File: config.mk
export PLATFORM = ihp-sg13g2
export DESIGN_NAME = gzip_output_packer
export DESIGN_NICKNAME = d
export VERILOG_FILES = /design/src/rtl/gzip_output_packer.sv
export SDC_FILE = /design/constraint.sdc
export NUM_CORES = 2
export LEC_CHECK = 0
export BUFFER_PORTS_ARGS = -buffer_cell sg13g2_buf_4
export CAP_MARGIN = 20
export CORE_MARGIN = 20
export CORE_UTILIZATION = 40
export DETAILED_ROUTE_END_ITERATION = 10
export GPL_ROUTABILITY_DRIVEN = 1
export GPL_TIMING_DRIVEN = 0
export PLACE_DENSITY = 0.68
export SLEW_MARGIN = 40
export SYNTH_ARGS = -nofsm -noshare
export SYNTH_HDL_FRONTEND = slang
export SYNTH_SLANG_ARGS = --single-unit
File: constraint.sdc
create_clock -name clk -period 27.4 [get_ports clk]
set_input_delay 5.48 -clock clk [delete_from_list [all_inputs] [get_ports clk]]
set_output_delay 5.48 -clock clk [all_outputs]
set_load 0.005 [all_outputs]
File: src/rtl/gzip_output_packer.sv
// Compacts a narrow, low-aligned compressed byte stream into full OUT_W-bit words.
// Each frame closes on one tlast word; the frame byte count is reported alongside it.
module gzip_output_packer #(
  parameter int unsigned IN_W  = 64,
  parameter int unsigned OUT_W = 512,
  parameter int unsigned LEN_W = 32
) (
  input  logic                 clk,
  input  logic                 rst,
  input  logic [IN_W-1:0]      s_tdata,
  input  logic [IN_W/8-1:0]    s_tkeep,
  input  logic                 s_tlast,
  input  logic                 s_tvalid,
  output logic                 s_tready,
  output logic [OUT_W-1:0]     m_tdata,
  output logic [OUT_W/8-1:0]   m_tkeep,
  output logic                 m_tlast,
  output logic                 m_tvalid,
  input  logic                 m_tready,
  output logic [LEN_W-1:0]     frame_len,
  output logic                 frame_len_vld,
  output logic                 err
);

  localparam int unsigned IB = IN_W / 8;
  localparam int unsigned OB = OUT_W / 8;
  localparam int unsigned WB = OB + IB;
  localparam int unsigned FW = $clog2(OB);
  localparam int unsigned NW = $clog2(IB + 1);
  localparam int unsigned TW = $clog2(WB + 1);
  localparam int unsigned SW = FW + 3;

  typedef enum logic {
    RUN,
    FLUSH
  } state_t;

  state_t           state;
  logic [OUT_W-1:0] acc;
  logic [FW-1:0]    fill;
  logic [LEN_W-1:0] cnt;

  logic             slot_free;
  logic             accept;
  logic [NW-1:0]    n;
  logic [IB-1:0]    nmask;
  logic [WB*8-1:0]  in_wide;
  logic [WB*8-1:0]  comb_w;
  logic [TW-1:0]    t;
  logic             full;
  logic [FW-1:0]    left;
  logic [OB-1:0]    keep_t;
  logic [OB-1:0]    keep_f;

  assign slot_free     = !m_tvalid || m_tready;
  assign s_tready      = !rst && (state == RUN) && slot_free;
  assign accept        = s_tvalid && s_tready;
  assign frame_len_vld = m_tvalid && m_tready && m_tlast;

  // Merge the incoming beat above the bytes already held; acc bytes at or above fill are always zero.
  always_comb begin
    n       = '0;
    nmask   = '0;
    in_wide = '0;
    keep_t  = '0;
    keep_f  = '0;
    for (int i = 0; i < IB; i++) begin
      n = n + NW'(s_tkeep[i]);
    end
    for (int i = 0; i < IB; i++) begin
      nmask[i] = (NW'(i) < n);
      if (nmask[i]) begin
        in_wide[i*8 +: 8] = s_tdata[i*8 +: 8];
      end
    end
    comb_w = {IN_W'(0), acc} | (in_wide << SW'({fill, 3'b000}));
    t      = TW'(fill) + TW'(n);
    full   = (t >= TW'(OB));
    left   = full ? FW'(t - TW'(OB)) : '0;
    for (int i = 0; i < OB; i++) begin
      keep_t[i] = (TW'(i) < t);
      keep_f[i] = (FW'(i) < fill);
    end
  end

  // frame_len is captured when the closing word enters the slot, so it is valid on its handshake.
  always_ff @(posedge clk or posedge rst) begin
    if (rst) begin
      state     <= RUN;
      acc       <= '0;
      fill      <= '0;
      cnt       <= '0;
      m_tdata   <= '0;
      m_tkeep   <= '0;
      m_tlast   <= 1'b0;
      m_tvalid  <= 1'b0;
      frame_len <= '0;
      err       <= 1'b0;
    end else begin
      if (m_tvalid && m_tready) begin
        m_tvalid <= 1'b0;
      end
      if (accept && (s_tkeep != nmask)) begin
        err <= 1'b1;
      end
      case (state)
        RUN: begin
          if (accept) begin
            if (full) begin
              m_tdata  <= comb_w[OUT_W-1:0];
              m_tkeep  <= '1;
              m_tlast  <= s_tlast && (left == '0);
              m_tvalid <= 1'b1;
              acc      <= OUT_W'(comb_w[WB*8-1:OUT_W]);
              fill     <= left;
              if (s_tlast && (left == '0)) begin
                frame_len <= cnt + LEN_W'(n);
                cnt       <= '0;
              end else begin
                cnt <= cnt + LEN_W'(n);
              end
              if (s_tlast && (left != '0)) begin
                state <= FLUSH;
              end
            end else if (s_tlast) begin
              m_tdata   <= comb_w[OUT_W-1:0];
              m_tkeep   <= keep_t;
              m_tlast   <= 1'b1;
              m_tvalid  <= 1'b1;
              acc       <= '0;
              fill      <= '0;
              frame_len <= cnt + LEN_W'(n);
              cnt       <= '0;
            end else begin
              acc  <= comb_w[OUT_W-1:0];
              fill <= FW'(t);
              cnt  <= cnt + LEN_W'(n);
            end
          end
        end
        FLUSH: begin
          if (slot_free) begin
            m_tdata   <= acc;
            m_tkeep   <= keep_f;
            m_tlast   <= 1'b1;
            m_tvalid  <= 1'b1;
            acc       <= '0;
            fill      <= '0;
            frame_len <= cnt;
            cnt       <= '0;
            state     <= RUN;
          end
        end
        default: state <= RUN;
      endcase
    end
  end

endmodule
Yosys cells after proc, flatten, opt, wreduce, memory -nomap -nowiden. Index checks and enable logic that the tools add are counted.

RAM bits: 0. Memory bits (read-only): 0. Register bits: 1162. Output and inout bits: 613. Logic and storage cells: 237. Input bits: 77. Memories kept: 0. Bits in latches: 0.

Bitwise logic cells: 2. Shifts and indexed selects: 1. Muxes and demuxes: 57. Multiply operators: 0. Eq/ne operators: 5. $add $sub $neg: 10. Magnitude comparators: 136. Reductions and logical operators: 16. Divide/modulo/power cells: 0.

Operator list (number): two-way mux 512 bit (8); one-hot mux 512 bit (2 select lines) (2); bitwise OR 512 x 576 -> 576 bit (1); left shift 64 x 9 -> 576 bit (1); two-way mux 32 bit (10); two-way mux 64 bit (4); < comparator 6 x 7 -> 1 bit, first input constant (32); < comparator 6 bit, first input constant (31); one-hot mux 32 bit (2 select lines) (2); one-hot mux 64 bit (2 select lines) (1); < comparator 5 x 7 -> 1 bit, first input constant (16); < comparator 5 x 6 -> 1 bit, first input constant (16); two-way mux 8 bit (8); < comparator 4 x 7 -> 1 bit, first input constant (8); < comparator 4 x 6 -> 1 bit, first input constant (8); adder 32 x 4 -> 32 bit (1); two-way mux 6 bit (5); < comparator 3 x 7 -> 1 bit, first input constant (4); < comparator 3 x 6 -> 1 bit, first input constant (4); adder 4 x 1 -> 4 bit (4); < comparator 3 x 4 -> 1 bit, first input constant (4); < comparator 1 x 7 -> 1 bit, first input constant (2); < comparator 2 x 7 -> 1 bit, first input constant (2); two-way mux 1 bit (13); 26 further kinds (40).

Logic depth before layout (Yosys ltp).
Word-level depth: 16. Gate-level depth with buffers: 21.

Least setup slack after synthesis. OpenSTA, ideal clock, no wires.

Path type: input port to output port. From: input m_tready. To: output s_tready. Stages on the path: 2. Path buffers: 0. Setup slack: 16286 ps. Required time: 21920 ps. Data arrival time: 5634 ps. Path through: nor2b_1 > nor3_1.

Cells in the longest elaborated chain, start to end: 2.

Ends and longest elaborated chain: start: declaration (RTL line 19) `input logic m_tready,`; logical OR 1 bit (RTL line 55) `assign slot_free = !m_tvalid || m_tready;`; logical AND 1 bit (RTL line 56) `assign s_tready = !rst && (state == RUN) && slot_free;`; end: declaration (RTL line 14) `output logic s_tready,`.

No other way between the ends.

Worst setup path after layout. Ends and elaborated chain as after synthesis.

==> qor.txt <==
Max Slew Vio Count: 0
CTS clock-pin slew for the worst setup and hold paths: 20 ps
Stages on worst setup path: 4
Post-route ant nets: 0
Synth top area cells: dfrbpq_1, a21oi_1, o21ai_1
Max-cap viol count: 0
TNS Setup: 0 ps
Area grow syn2layout: 22.46%
Register area share after synthesis: 0.5322
Clock root buffer master: buf_16
Max-fanout violation count: 1
Maximum vdd ir drop: 1.721 mV
Vias: 59430
Main synth FF type: dfrbpq_1
Endpoints failing hold: 0
CP cell instances: buf_4 > nor2b_1 > nor3_1 > buf_4
Share of cells above drive strength 1: 0.1562
CTS Hold Bufs: 0
Worst Clk Skew: 13.01 ps
Avg Cell Area, Syn: 16.20 um2
Clock sinks: 1162
Final period util: 0.4200
CTS tree: built
Least-Margin Pin Slew: 922.6 ps
Io pins: 690
Buffers & Inverters on Critical Path: 2
Cell Rows: 136
H-tree depth: 5
Status: complete, but fails checks
Min-Delay Path Class: reg -> reg
Critical path arrival: 6030 ps
Cell taking the most area after synthesis: dfrbpq_1
Hold path depth: 2
Post-synth top area share: 0.5322
CTS Buf Count: 195
CP required: 21920 ps
Most common cell after layout, fill and taps aside: dfrbpq_1
Clock Latency Late Sink: 440 ps
Initial Utilization: 0.4025
Register area: 56930 um2
Post-layout nets: 8198
Crit Path Class: in -> out
ANT cells: 0
Hold_ws: 279.3 ps
Vias in the first global route: 56950
Clock Tree Buf Depth: 4
Initial antenna violation count: 3
GR Overflow Total: 0
Net Count, Synth: 6680
Die height: 557.1 um
DR iter-0 viols: 6188
RSZ-0062 raised after global routing: no
Final wirelength: 390.6 mm
DRC viols: 0
Crit-path max cell delay: 270 ps
Crit path max-delay cell type: nor2b_1
Failing checks: max-fanout violations
Global-route wire length before repair: 528.8 mm
Tmin final: 11510 ps
Leakage dissipation: 9336 nW
Worst Reg-to-Reg Cells: 18
FF+latch count, synth: 1162
Startpoint types: input pin
Multi-input gate area: 40680 um2
Syn Inst Count: 6603
Power Density: 49.36 nW/um2
Fillers: 15170
Yosys warns: 1
Most frequent cells in the layout: dfrbpq_1, buf_1, a21oi_1
Synth unique cells: 36
1st-pass router iterations: 6
CP delay by family, top: simple AND/OR/NAND/NOR gates
Most used cell along the critical path: buf_4
Post-detail-place hpwl: 321.6 mm
Core Area: 265800 um2
Via density: 7.306
Die width: 557.1 um
Setup Fix Bufs, Post-CTS: 0
Peak Freq: 0.08690 GHz
Mapped Area: 107000 um2
Num tapcells: 0
Crit Path Max Fanout: 3
Buffers added on ports: 676
Total Routing Usage GR: 0.1564
Final setup fails: 0
Largest net degree at the start of global routing: 17
Max transition margin: 0.6321
CP endpoint kind: output port
Global placement routability congestion: 0.6885
Routed WL per cell: 48.02 um
Die area: 310400 um2
Post_cts resized: 0
==> cell usage after synthesis, types with 20 or more instances <==
cell type     n
nor3_1       76
a221oi_1    156
nand4_1      20
buf_2       172
a21o_1      124
buf_8        32
xnor2_1      39
nor2_1      675
o21ai_1     828
nand3_1      86
buf_1       487
buf_4       157
mux2_1      120
inv_1       220
nand2_1     748
nand2b_1     82
dfrbpq_1   1162
a21oi_1     917
and2_1      174
a22oi_1     196
==> layout make-up <==
cell class	instances	share of cell area
plain buffers	849	0.06240
multi-input cells	4372	0.3105
repair buffers	1321	0.1106
clock buffers	210	0.07272
inverters	220	0.009141
flip-flops and latches	1162	0.4345
clock inverters	1	0.00004155
==> per-stage QoR <==
stage                       util  instance area (um2)  worst slack (ps)  total power [W]  std cells
after CTS                 0.4929               131000             15940         0.006390       8135
after detailed placement  0.4571               121500             15940         0.004728       7924
after global routing      0.4929               131000             15890         0.006628       8135
after floorplan                -               107000              2267         0.003896       6603
final                     0.4929               131000             15890         0.006467       8135
after global placement    0.4394               116800             -6268         0.004865       7279
==> worst register-to-register path: cells and delay by family (launching register included) <==
family,cells,stage delay (ps)
flops,1,160
compound gates,1,180
simple gates,6,830
buf+inv,11,2580
==> sequential cells by signal, summed over array words and instances, names as in the netlist, 6 cells and up <==
signal and cells:
acc 512, cnt 32, fill 6, frame_len 32, m_tdata 512, m_tkeep 64
==> cells by family (layout without fill, tap and decap cells) <==
| group | count (synthesis) | in the layout | share of synthesized area |
|---|---|---|---|
| and+or+nand+nor | 1967 | 1967 | 0.1463 |
| AOI/OAI and AO/OA | 2222 | 2222 | 0.2039 |
| muxes | 125 | 125 | 0.02214 |
| buffers and inverters | 1069 | 2601 | 0.08761 |
| DFF | 1162 | 1162 | 0.5322 |
| xor gates and xnor gates | 58 | 58 | 0.007871 |
==> per-layer routing <==
layer,vias to the layer above,global-route usage,routed length [um]
Metal5,-,0.006174,7869
Metal4,562,0.02740,38860
Metal3,3937,0.2651,180900
Metal2,28520,0.3344,163000
Metal1,26410,-,-
==> where the power goes <==
part | total (W) | switching (W) | internal (W)
Combinational | 0.00180 | 0.00117 | 0.000639
Sequential | 0.00298 | 0.000156 | 0.00282
Clock | 0.00169 | 0.000562 | 0.00111
==> worst paths after layout <==
check,startpoint,to,slack (ps)
setup / recovery,m_tready,s_tready,15890
hold / removal,acc[124],acc[124],280
max in group asynchronous,rst,m_tdata[4],20390
min in group asynchronous,rst,m_tdata[333],5970
setup reg to reg,state,acc[65],23540
hold reg to reg,acc[124],acc[124],280
Power figures use the tool's default switching activity.
